<file path="src/rtl/hazard_detection_unit.sv">
// ID-stage hazard detection: stalls for load-use, ID-resolved branch operands and
// mult/div busy conflicts; flushes IF/ID on taken control transfers; counts stall cycles.
module hazard_detection_unit #(
    parameter int MD_LATENCY = 32,
    parameter int CNT_WIDTH  = 32
) (
    input  logic                 Clock,
    input  logic                 Reset,
    input  logic [31:0]          ID_Instruction,
    input  logic                 ID_IsBranch,
    input  logic                 ID_BranchTaken,
    input  logic                 ID_IsJump,
    input  logic                 EX_MemRead,
    input  logic                 EX_RegWrite,
    input  logic [4:0]           EX_WriteReg,
    input  logic                 MEM_MemRead,
    input  logic [4:0]           MEM_WriteReg,
    input  logic                 EX_StartMulDiv,
    output logic                 PCWrite,
    output logic                 IFIDWrite,
    output logic                 IDEXBubble,
    output logic                 IFIDFlush,
    output logic                 MDBusy,
    output logic [CNT_WIDTH-1:0] StallCount
);

    localparam logic [5:0] MD_LOAD = 6'(MD_LATENCY);

    logic [4:0] id_rs;
    logic [4:0] id_rt;
    logic [5:0] id_opcode;
    logic [5:0] id_funct;
    logic [9:0] unused_id_bits;

    assign id_rs          = ID_Instruction[25:21];
    assign id_rt          = ID_Instruction[20:16];
    assign id_opcode      = ID_Instruction[31:26];
    assign id_funct       = ID_Instruction[5:0];
    assign unused_id_bits = ID_Instruction[15:6];

    logic ex_match;
    logic mem_match;
    logic is_special;
    logic load_use;
    logic br_ex;
    logic br_ld;
    logic hilo;
    logic md_issue;
    logic stall;

    logic [5:0]           md_cnt_d,      md_cnt_q;
    logic [CNT_WIDTH-1:0] stall_count_d, stall_count_q;

    // $zero is hardwired, so a write to it can never feed an operand.
    assign ex_match   = (EX_WriteReg != 5'd0)  && (EX_WriteReg == id_rs  || EX_WriteReg == id_rt);
    assign mem_match  = (MEM_WriteReg != 5'd0) && (MEM_WriteReg == id_rs || MEM_WriteReg == id_rt);
    assign is_special = (id_opcode == 6'd0);

    assign load_use = EX_MemRead && ex_match;
    assign br_ex    = ID_IsBranch && EX_RegWrite && ex_match;
    assign br_ld    = ID_IsBranch && MEM_MemRead && mem_match;
    assign hilo     = MDBusy && is_special && (id_funct == 6'h10 || id_funct == 6'h12);
    assign md_issue = MDBusy && is_special && (id_funct >= 6'h18 && id_funct <= 6'h1B);
    assign stall    = load_use || br_ex || br_ld || hilo || md_issue;

    assign PCWrite    = !stall;
    assign IFIDWrite  = !stall;
    assign IDEXBubble = stall;
    // Branch operands are stale while stalled, so a flush must wait for the stall to clear.
    assign IFIDFlush  = !stall && ((ID_IsBranch && ID_BranchTaken) || ID_IsJump);

    assign MDBusy     = (md_cnt_q != 6'd0);
    assign StallCount = stall_count_q;

    always_comb begin
        // NOTE: every always_comb output gets a default first so no path can infer a latch.
        md_cnt_d      = md_cnt_q;
        stall_count_d = stall_count_q;

        if (EX_StartMulDiv) begin
            md_cnt_d = MD_LOAD;
        end else if (md_cnt_q != 6'd0) begin
            md_cnt_d = md_cnt_q - 6'd1;
        end

        if (stall && (stall_count_q != '1)) begin
            stall_count_d = stall_count_q + CNT_WIDTH'(1);
        end
    end

    // NOTE: sequential state uses non-blocking assignments so all flops update from pre-edge values.
    always_ff @(posedge Clock or posedge Reset) begin
        if (Reset) begin
            md_cnt_q      <= 6'd0;
            stall_count_q <= '0;
        end else begin
            md_cnt_q      <= md_cnt_d;
            stall_count_q <= stall_count_d;
        end
    end

endmodule

</file>
<file path="config.mk">
export PLATFORM = ihp-sg13g2
export DESIGN_NAME = hazard_detection_unit
export DESIGN_NICKNAME = d
export VERILOG_FILES = /design/src/rtl/hazard_detection_unit.sv
export SDC_FILE = /design/constraint.sdc
export NUM_CORES = 1
export LEC_CHECK = 0
export ABC_CLOCK_PERIOD_IN_PS = 1400
export BUFFER_PORTS_ARGS = -buffer_cell sg13g2_buf_2
export CORE_ASPECT_RATIO = 1.75
export CORE_MARGIN = 22
export CORE_UTILIZATION = 46
export DETAILED_ROUTE_END_ITERATION = 10
export PLACE_DENSITY_LB_ADDON = 0.1
export SLEW_MARGIN = 5
export SYNTH_ARGS = -nofsm -noshare
export SYNTH_HDL_FRONTEND = slang
export SYNTH_SLANG_ARGS = --single-unit
export TNS_END_PERCENT = 50
</file>
<file path="constraint.sdc">
create_clock -name Clock -period 1.4 [get_ports Clock]
set_clock_uncertainty 0.1 [all_clocks]
set_input_delay 0.28 -clock Clock [delete_from_list [all_inputs] [get_ports Clock]]
set_output_delay 0.28 -clock Clock [all_outputs]
set_load 0.02 [all_outputs]
</file>
==> parameters.txt, run 1 <==
Parameter                              Value

Clock network
  Clk Tree Root Cell ... buf_4
  Clock tree from TritonCTS ... done
  Hold-fix buffer count after cts ... 0
  Maximum level of the CTS H-tree ... 3
  Clock sink count ... 38
  Max Root-Sink Buffers ... 2
  Clock transition time at the flip-flop clock pins of the worst setup and hold paths ... 0.04 ns
  Number of clock buffers inserted by TritonCTS ... 9
  Clock insertion delay at the later pin of the skew report ... 0.22 ns

Placed design
  Cell area after placement ... 5089 um2
  Detailed Place HPWL ... 7371 um
  GP Congestion ... 0.5291
  Port buffer count ... 76
  Pre-CTS setup slack ... -0.3345 ns
  Placed cell count ... 371

Finish
  Cell area after layout ... 5797 um2
  Antenna Diode Count ... 0
  Highest-count cells in the layout ignoring fill and taps ... 95 x buf_1, 88 x buf_2, 29 x xor2_1
  Filler Cell Count ... 403
  Non-filler cells, final ... 425
  Most frequent standard cell in the layout excluding fill and tap cells ... buf_1
  Net count of the finished layout ... 471
  Share of layout cells above drive strength 1 ... 34.35%
  Share of the core filled with cells ... 72.07%
  Synthesis-to-finish area growth ... 51.35%

Yosys
  Flop and latch count out of synthesis ... 38
  Netlist area before placement ... 3830 um2
  Count of warnings emitted by yosys ... 1
  Count of different cell masters after synthesis ... 27
  Mean cell area of the mapped netlist ... 17.02 um2
  Proportion of synthesized chip area in sequential cells ... 48.60%
  Cells after synthesis ... 225
  Synthesized Nets ... 276

Power
  Share of power burned in the clock network ... 18.7%
  Maximum vdd drop ... 5104 uV
  Switching power as a share of total power ... 22.02%
  Power share of the sequential group ... 57.4%
  Leakage dissipation ... 0.1741 uW
  Share of total power in combinational logic ... 23.8%
  Power dissipated by switching net loads ... 628.5 uW
  Cell-internal power ... 2226 uW
  Power density of the placed cells ... 492.4 nW/um2

STA
  Actual transition at the worst max-transition pin ... 0.2365 ns
  Max-fanout violation count ... 0
  Hold Violations, Final ... 0
  Achievable clock frequency ... 559.8 MHz
  Unrepaired setup endpoints after global routing ... yes
  Worst Hold Slack ... 0.1136 ns
  Worst max-slew margin expressed relative to the limit ... 90.57%
  Final-report max-slew violation count ... 0
  Period utilization ... 127.6%
  Min Tclk post-route ... 1.786 ns
  Endpoints failing setup ... 37
  Worst-case setup margin in the final layout ... -0.3863 ns

Floorplanning
  Overall die height ... 164.7 um
  Horiz. Die Dim ... 113.0 um
  Core Region ... 8043 um2
  Die area ... 18610 um2
  # IOs ... 88
  Initial cell density of the core ... 47.62%
  Rows ... 31
  Number of tap cells inserted ... 0

Critical path
  Critical path capture point type ... output port
  Classification of the worst setup path ... flop to output port
  Crit path arrival time ... 1.41 ns
  Req. time, crit path ... 1.02 ns
  Series of cell instances along the critical path ... or3_1, nor4_2, buf_2, inv_4, nand4_1, o21ai_1, or2_2, buf_8, buf_8
  CP max stage delay ... 0.20 ns
  Worst Path Max Fanout ... 5
  Number of cell instances on the worst register-to-register path ... 12
  Critical path startpoint category ... flop
  Cell repeated most along the worst path ... buf_8
  Critical-path cell with the highest stage delay ... or2_2

Detailed routing
  Routed wire length on Metal4 ... 257 um
  Remaining number of nets flagged by the antenna check after routing ... 0
  Average detailed-routed wire length per instance ... 22.43 um
  Wire length on Metal3 ... 3204 um
  Post-detailed-routing wire length ... 9532 um
  Count of TritonRoute iterations in the first routing pass ... 4
  DRC violations left ... 0
  DR vias/cell ... 5.132
  Metal2 wire length ... 6066 um
  Overall via count from detail_route ... 2181
  Count of routing violations after the opening detailed-route iteration ... 107

Hold path
  Worst Hold Path Cells ... 2
  Hold Crit Class ... primary input to flop

Global route
  Initial antenna violation count ... 0
  Grt ovf ... 0
  Wire length of the first global-routing pass ... 14840 um
  Pin count of the biggest net entering global routing ... 9
  All-layer global routing usage ... 7.593%
  Vias in the first global route ... 2179

Flow run
  Number of max-cap violations ... 0

Status
  Violations in the final reports ... negative setup slack
  Outcome ... finished with violations
synthesized netlist by cell type, drive strengths merged:
library cell	instances	area share, %
nand3	12	2.8
nor2	15	2.8
inv	22	3.1
and4	6	2.3
or2	2	0.47
a221oi	1	0.38
nor3	22	5.2
xor2	29	11
a22oi	1	0.28
nand2b	2	0.47
dfrbpq	38	49
nor2b	3	0.71
xnor2	19	7.2
and3	2	0.66
buf	6	1.9
nand2	10	1.9
or4	1	0.38
a21oi	7	1.7
or3	1	0.33
and2	1	0.24
o21ai	9	2.1
nand4	6	1.7
nor4	10	3.7
logic make-up (layout without fill, tap and decap cells):
logic type,after synthesis,after routing,synth area share (%)
and+or+nand+nor,93,93,23.73
xor gates and xnor gates,48,48,18.19
AOI/OAI and AO/OA,18,18,4.452
buffers and inverters,28,228,5.021
DFF,38,38,48.60
area by class of cell:
| type | instances | area [um2] | share of cell area (%) |
|---|---|---|---|
| Timing Repair Buffer | 190 | 1725 | 29.77 |
| Clock inverter | 2 | 10.89 | 0.1878 |
| Multi-Input combinational cell | 159 | 1882 | 32.46 |
| Sequential cell | 38 | 1882 | 32.46 |
| Inverter | 22 | 130.6 | 2.254 |
| Clock buffer | 14 | 166.9 | 2.880 |
critical path: cells and delay by family (launching register included):
family | cells | cell delay, ns
buf+inv | 4 | 0.33
compound gates | 1 | 0.07
simple gates | 4 | 0.60
flops | 1 | 0.19
what timing repair did:
item                       CTS  global route
pin swaps                   17             8
resized for setup           25            14
setup endpoints to repair   36            40
gates cloned                 0             0
setup buffers               47             7
through the flow:
| step | total power, uW | setup TNS, ns |
|---|---|---|
| after floorplan | 1937 | -1.789 |
| after global placement | 2155 | -9.089 |
| after detailed placement | 2166 | -9.519 |
| after CTS | 2833 | -6.345 |
| after global routing | 2990 | -11.88 |
| final | 2854 | -8.173 |
flip-flops by register name (all words and copies together), names as in the netlist:
signal	count
StallCount	32
md_cnt_q	6
power groups by stage:
stage	logic, uW	clock network (uW)	registers (uW)
6_report	680	535	1640
2_1_floorplan	225	0	1710
5_1_grt	751	593	1650
4_1_cts	656	546	1630
3_5_place_dp	523	0	1640
3_3_place_gp	515	0	1640
final timing paths:
check,startpoint,slack [ns],to
min in group asynchronous,Reset,0.31,StallCount[21]
max in group asynchronous,Reset,0.59,StallCount[11]
worst min-delay path,EX_StartMulDiv,0.11,md_cnt_q[2]
worst max register to register,md_cnt_q[1],-0.27,StallCount[17]
worst min register to register,StallCount[28],0.20,StallCount[28]
worst max-delay path,md_cnt_q[1],-0.39,IDEXBubble
metal layers:
layer   GRT usage (%)  part of all wire, %  up-vias
Metal5              0                0.031        -
Metal1              -                    -     1198
Metal4         0.5001                  2.7        2
Metal2          23.66                   64      940
Metal3          8.340                   34       41
Power figures use the tool's default switching activity.
==> run 2, diff against run 1 <==
==> constraint.sdc (replaced) <==
create_clock -name Clock -period 1.4 [get_ports Clock]
set_clock_uncertainty 0.1 [all_clocks]
set_input_delay 0.21 -clock Clock [delete_from_list [all_inputs] [get_ports Clock]]
set_output_delay 0.21 -clock Clock [all_outputs]
set_load 0.02 [all_outputs]
==> run 2 against run 1 <==
Net effect:
- the run still ends with negative setup slack unresolved
- sequential share of layout area up 0.96 points
- critical path depth up 2
- register-to-register slack better by 0.03 ns
- power down 3.6%
- critical path type unchanged
==> parameters.txt, run 2 (synthesis gave the netlist of run 1 again) <==
Parameter                              Value

Critical path
  Start point of the critical path ... md_cnt_q[1]
  Critical register-to-register path startpoint ... md_cnt_q[1]
  Crit path arrival time ... 1.42 ns (about the same)
  Critical path capture point type ... output port
  Classification of the worst setup path ... flop to output port
  Worst Path Max Fanout ... 3 (-2)
  Req. time, crit path ... 1.09 ns (+0.07 ns)
  Critical path startpoint category ... flop

STA
  Endpoints failing setup ... 37 (unchanged)
  Worst-case setup margin in the final layout ... -0.3294 ns (+0.05699 ns)
  Actual transition at the worst max-transition pin ... 0.2694 ns (+0.03293 ns)
  Period utilization ... 123.5% (-4.1 points)
  Min Tclk post-route ... 1.729 ns (-0.05699 ns)
  Achievable clock frequency ... 578.3 MHz (+3.3%)
  Final-report max-slew violation count ... 0 (unchanged)
  Total Neg Setup Slack ... -6.413 ns (+1.760 ns)
  Worst max-slew margin expressed relative to the limit ... 89.26% (-1.3 points)
  Hold Violations, Final ... 0 (unchanged)
  Unrepaired setup endpoints after global routing ... yes
  Max-fanout violation count ... 0 (unchanged)

Detailed routing
  Average detailed-routed wire length per instance ... 23.42 um (+4.4%)
  DRC violations left ... 0 (unchanged)
  DR vias/cell ... 5.113 (-0.37%)
  Post-detailed-routing wire length ... 9556 um (+0.25%)
  Remaining number of nets flagged by the antenna check after routing ... 0 (unchanged)
  Count of routing violations after the opening detailed-route iteration ... 96 (-10%)
  Count of TritonRoute iterations in the first routing pass ... 4 (unchanged)
  Overall via count from detail_route ... 2086 (-4.4%)

Hold path
  Hold path startpoint ... EX_StartMulDiv
  Hold Crit Class ... primary input to flop

Placed design
  Placed cell count ... 372 (+0.27%)
  GP Congestion ... 0.5069 (-4.2%)
  Pre-CTS setup slack ... -0.2682 ns (+0.06633 ns)
  Detailed Place HPWL ... 7745 um (+5.1%)
  Port buffer count ... 76 (unchanged)

Floorplanning
  Initial cell density of the core ... 47.62% (unchanged)
  Horiz. Die Dim ... 113.0 um (unchanged)
  Rows ... 31 (unchanged)
  Number of tap cells inserted ... 0 (unchanged)
  Core Region ... 8043 um2 (unchanged)
  Overall die height ... 164.7 um (unchanged)
  # IOs ... 88 (unchanged)
  Die area ... 18610 um2 (unchanged)

Status
  Outcome ... finished with violations
  Violations in the final reports ... negative setup slack

Power
  Leakage dissipation ... 0.1819 uW (+4.5%)
  PnR Total Power ... 2751 uW (-3.6%)
  Power density of the placed cells ... 488.1 nW/um2 (-0.87%)
  Maximum vdd drop ... 5380 uV (+5.4%)

Finish
  Largest register FFs ... 32 (unchanged)
  Highest-count cells in the layout ignoring fill and taps ... 90 x buf_1, 77 x buf_2, 29 x xor2_1
  Non-filler cells, final ... 408 (-4.0%)
  Net count of the finished layout ... 454 (-3.6%)
  Antenna Diode Count ... 0 (unchanged)
  Share of the core filled with cells ... 70.07% (-2.0 points)
  Share of layout cells above drive strength 1 ... 32.84% (-1.5 points)
  Most frequent standard cell in the layout excluding fill and tap cells ... buf_1
  Synthesis-to-finish area growth ... 47.13%

Clock network
  Clock tree from TritonCTS ... done
  Number of clock buffers inserted by TritonCTS ... 9 (unchanged)
  Clock insertion delay at the later pin of the skew report ... 0.23 ns (about the same)
  Hold-fix buffer count after cts ... 0 (unchanged)
  Clk Tree Root Cell ... buf_4
  Clock sink count ... 38 (unchanged)
  Clock transition time at the flip-flop clock pins of the worst setup and hold paths ... 0.04 ns (about the same)
  Maximum level of the CTS H-tree ... 3 (unchanged)
  Max Root-Sink Buffers ... 2 (unchanged)

Global route
  Vias in the first global route ... 2139 (-1.8%)
  Grt ovf ... 0 (unchanged)
  All-layer global routing usage ... 7.288% (-0.31 points)
  Initial antenna violation count ... 0 (unchanged)
  Pin count of the biggest net entering global routing ... 9 (unchanged)
  Wire length of the first global-routing pass ... 14210 um (-4.3%)

Flow run
  Number of max-cap violations ... 0 (unchanged)
## run 2: worst paths after layout
check	end	slack, ns	cells after the start
max in group asynchronous	StallCount[20]	0.72	3
setup reg to reg	StallCount[7]	-0.24	12
hold / removal	md_cnt_q[4]	0.04	2
hold reg to reg	StallCount[23]	0.20	1
setup / recovery	PCWrite	-0.33	11
min in group asynchronous	StallCount[28]	0.35	3
## run 2: repair_timing
action | CTS | global route
pin swaps | 25 | 3
gates cloned | 0 | 0
setup buffers | 18 | 4
setup endpoints to repair | 35 | 37
gates resized for setup | 28 | 6
## run 2: layout make-up
type	count	area (um2)
Fill cell	407	2408
Multi-Input combinational cell	159	1900
Sequential cell	38	1883
Timing Repair Buffer	173	1548
Clock buffer	14	166.9
Inverter	22	127.0
Clock inverter	2	10.89
## run 2: metal layers
layer,track usage (%),routed length (um)
Metal5,0,34
Metal4,0.02632,114
Metal3,8.024,2838
Metal2,23.14,6570
## run 2: per-stage QoR
| stage | area, um2 | hold WS (ns) |
|---|---|---|
| detailed placement | 5086 | 0.1907 |
| floorplan | 3921 | 0.1627 |
| global placement | 5086 | 0.1828 |
| global route | 5636 | 0.02772 |
| finish | 5636 | 0.03940 |
| CTS | 5568 | 0.02927 |
## run 2: where the power goes
group,internal (uW),switching [uW]
combinational,272,305
sequential,1590,47.0
clock,280,259
total,2140,610
## run 2: worst max-delay path: stages (launching register included)
cell and delay [ns]:
dfrbpq_2 0.19, or3_1 0.17, nor4_2 0.19, inv_2 0.06, buf_1 0.07, nand4_1 0.05, o21ai_1 0.08, or2_1 0.14
buf_2 0.10, inv_4 0.03, buf_8 0.07, buf_8 0.07
==> run 3, diff against run 2 <==
CORE_UTILIZATION = 42   (was 46)
PLACE_DENSITY = 0.72   (was default)
PLACE_DENSITY_LB_ADDON = default   (was 0.1)
==> run 3 against run 2 <==
Net effect:
- cell area rose by 1.2%
- worst hold slack improved by 0.0011 ns
- clock power fell by 2%
- power fell by 1.2%
- via count rose by 4.6%
- the run still ends with negative setup slack unresolved
- global-route usage fell by 0.62 points
- combinational power fell by 3%
- worst setup slack improved by 0.096 ns
- critical path type unchanged
- wire length rose by 0.47%
==> parameters.txt, run 3 (synthesis gave the netlist of run 1 again) <==
Parameter                              Value

Floorplanning
  Core Region ... 8981 um2 (+12%)
  Initial cell density of the core ... 42.65% (-5.0 points)
  Horiz. Die Dim ... 116.2 um (+2.8%)
  Number of tap cells inserted ... 0 (unchanged)
  # IOs ... 88 (unchanged)
  Rows ... 33 (+6.5%)
  Die area ... 19790 um2 (+6.4%)
  Overall die height ... 170.3 um (+3.4%)

Clock network
  Clock tree from TritonCTS ... done
  Max Root-Sink Buffers ... 2 (unchanged)
  Maximum level of the CTS H-tree ... 3 (unchanged)
  Clock transition time at the flip-flop clock pins of the worst setup and hold paths ... 0.04 ns (about the same)
  Number of clock buffers inserted by TritonCTS ... 9 (unchanged)
  Clk Tree Root Cell ... buf_4
  Clock sink count ... 38 (unchanged)
  Clock insertion delay at the later pin of the skew report ... 0.23 ns (about the same)

Hold path
  Hold Crit Class ... primary input to flop
  Hold path startpoint ... EX_StartMulDiv
  Worst Hold Path Cells ... 2 (unchanged)

Critical path
  Worst Path Max Fanout ... 3 (unchanged)
  Critical register-to-register path startpoint ... md_cnt_q[0]
  Number of buffer and inverter instances along the worst setup path ... 3 (-3)
  Number of gates on the worst path with buffers counted ... 9 (-2)
  Critical path startpoint category ... flop
  Number of cell instances on the worst register-to-register path ... 13 (+1)
  Series of cell instances along the critical path ... or3_1, nor4_2, inv_2, nand4_1, o21ai_1, or2_1, buf_2, nor2_2, buf_8
  CP max stage delay ... 0.18 ns (about the same)
  Classification of the worst setup path ... flop to output port
  Req. time, crit path ... 1.09 ns (about the same)
  Start point of the critical path ... md_cnt_q[0]
  Critical path capture point type ... output port
  Kind of cell adding the most delay to the critical path ... simple AND/OR/NAND/NOR gates
  Critical-path cell with the highest stage delay ... dfrbpq_1
  Crit path arrival time ... 1.32 ns (-0.10 ns)

STA
  Worst-case setup margin in the final layout ... -0.2331 ns (+0.09623 ns)
  Endpoints failing setup ... 36 (-2.7%)
  Final-report max-slew violation count ... 0 (unchanged)
  Unrepaired setup endpoints after global routing ... yes
  Hold Violations, Final ... 0 (unchanged)
  Min Tclk post-route ... 1.633 ns (-0.09623 ns)
  Worst max-slew margin expressed relative to the limit ... 89.09% (-0.16 points)
  Max-fanout violation count ... 0 (unchanged)
  Total Neg Setup Slack ... -5.015 ns (+1.398 ns)
  Actual transition at the worst max-transition pin ... 0.2735 ns (+0.004134 ns)
  Period utilization ... 116.7% (-6.9 points)
  Achievable clock frequency ... 612.3 MHz (+5.9%)

Detailed routing
  Average detailed-routed wire length per instance ... 23.25 um (-0.75%)
  DRC violations left ... 0 (unchanged)
  Post-detailed-routing wire length ... 9601 um (+0.47%)
  Remaining number of nets flagged by the antenna check after routing ... 0 (unchanged)
  DR vias/cell ... 5.281 (+3.3%)
  Overall via count from detail_route ... 2181 (+4.6%)
  Count of routing violations after the opening detailed-route iteration ... 97 (+1.0%)
  Count of TritonRoute iterations in the first routing pass ... 4 (unchanged)

Placed design
  Cell area after placement ... 5053 um2 (-0.64%)
  Placed cell count ... 366 (-1.6%)
  Port buffer count ... 76 (unchanged)
  GP Congestion ... 0.5935 (+17%)
  Detailed Place HPWL ... 7520 um (-2.9%)

Finish
  Highest-count cells in the layout ignoring fill and taps ... 91 x buf_1, 82 x buf_2, 29 x xor2_1
  Antenna Diode Count ... 0 (unchanged)
  Cell area after layout ... 5704 um2 (+1.2%)
  Share of layout cells above drive strength 1 ... 34.14% (+1.3 points)
  Non-filler cells, final ... 413 (+1.2%)
  Filler Cell Count ... 479 (+18%)
  Share of the core filled with cells ... 63.52% (-6.6 points)
  Most frequent standard cell in the layout excluding fill and tap cells ... buf_1
  Synthesis-to-finish area growth ... 48.93%
  Largest register FFs ... 32 (unchanged)
  Net count of the finished layout ... 460 (+1.3%)

Global route
  Vias in the first global route ... 2102 (-1.7%)
  Initial antenna violation count ... 0 (unchanged)
  Pin count of the biggest net entering global routing ... 9 (unchanged)
  All-layer global routing usage ... 6.670% (-0.62 points)
  Wire length of the first global-routing pass ... 14130 um (-0.51%)
  Grt ovf ... 0 (unchanged)

Flow run
  Number of max-cap violations ... 0 (unchanged)

Status
  Violations in the final reports ... negative setup slack
  Outcome ... finished with violations

Power
  Leakage dissipation ... 0.2380 uW (+31%)
  Power density of the placed cells ... 476.6 nW/um2 (-2.4%)
  Maximum vdd drop ... 5299 uV (-1.5%)
-- run 3: changes by cell type in the layout (fill, tap and decap cells not counted), moves of 2 or more --
cell	previous run	this run
buf_2	77	82
dfrbpq_1	26	28
dfrbpq_2	12	10
inv_2	1	3
nor2_2	7	9
buf_8	8	10
buf_4	12	9
nor2_1	8	6
-- run 3: worst paths after layout --
kind / endpoint / slack, ns
max: IFIDFlush / -0.23
min: md_cnt_q[2] / 0.04
max reg2reg: StallCount[23] / -0.21
min reg2reg: StallCount[23] / 0.20
max in group asynchronous: md_cnt_q[4] / 0.69
min in group asynchronous: StallCount[6] / 0.20
-- run 3: per-layer routing --
metal	track usage, %	wire [um]	up-vias
Metal1	-	-	1173
Metal2	19.76	5598	946
Metal3	8.462	3611	62
Metal4	0.1729	390	0
Metal5	0	0	-
-- run 3: layout make-up --
type	instances	area [um2]	area share, %
clock buffers	13	159.7	2.799
clock inverters	2	10.89	0.1908
inverters	22	125.2	2.195
multi-input cells	159	1918	33.62
flip-flops and latches	38	1880	32.95
repair buffers	179	1611	28.24
-- run 3: metrics by stage --
stage | hold slack, ns | worst slack [ns] | power [uW]
after floorplan | 0.1627 | -0.08167 | 1929
after detailed placement | 0.1907 | -0.2668 | 2153
after global placement | 0.1829 | -0.2048 | 2135
after global routing | 0.01765 | -0.4112 | 2836
after CTS | 0.02602 | -0.2975 | 2698
final | 0.04050 | -0.2331 | 2719
-- run 3: repair_timing --
action,in CTS,in global routing
hold buffers,0,0
gates resized for setup,17,21
endpoints found under the hold margin,0,0
pin swaps,21,18
setup endpoints to repair,36,37
setup buffers,20,14
-- run 3: power breakdown --
part           switching (uW)  internal, uW
sequential               48.1          1580
combinational             299           262
clock                     254           272
-- run 3: worst reg2reg max path, stage delays in order (launching register included) --
cell and delay [ns]:
dfrbpq_1 0.18, or3_1 0.17, nor4_2 0.16, inv_2 0.06, nand4_1 0.05, o21ai_1 0.08, or2_1 0.16, buf_2 0.09
buf_8 0.08, buf_1 0.07, buf_2 0.08, buf_2 0.07, nand4_1 0.05, xnor2_1 0.09
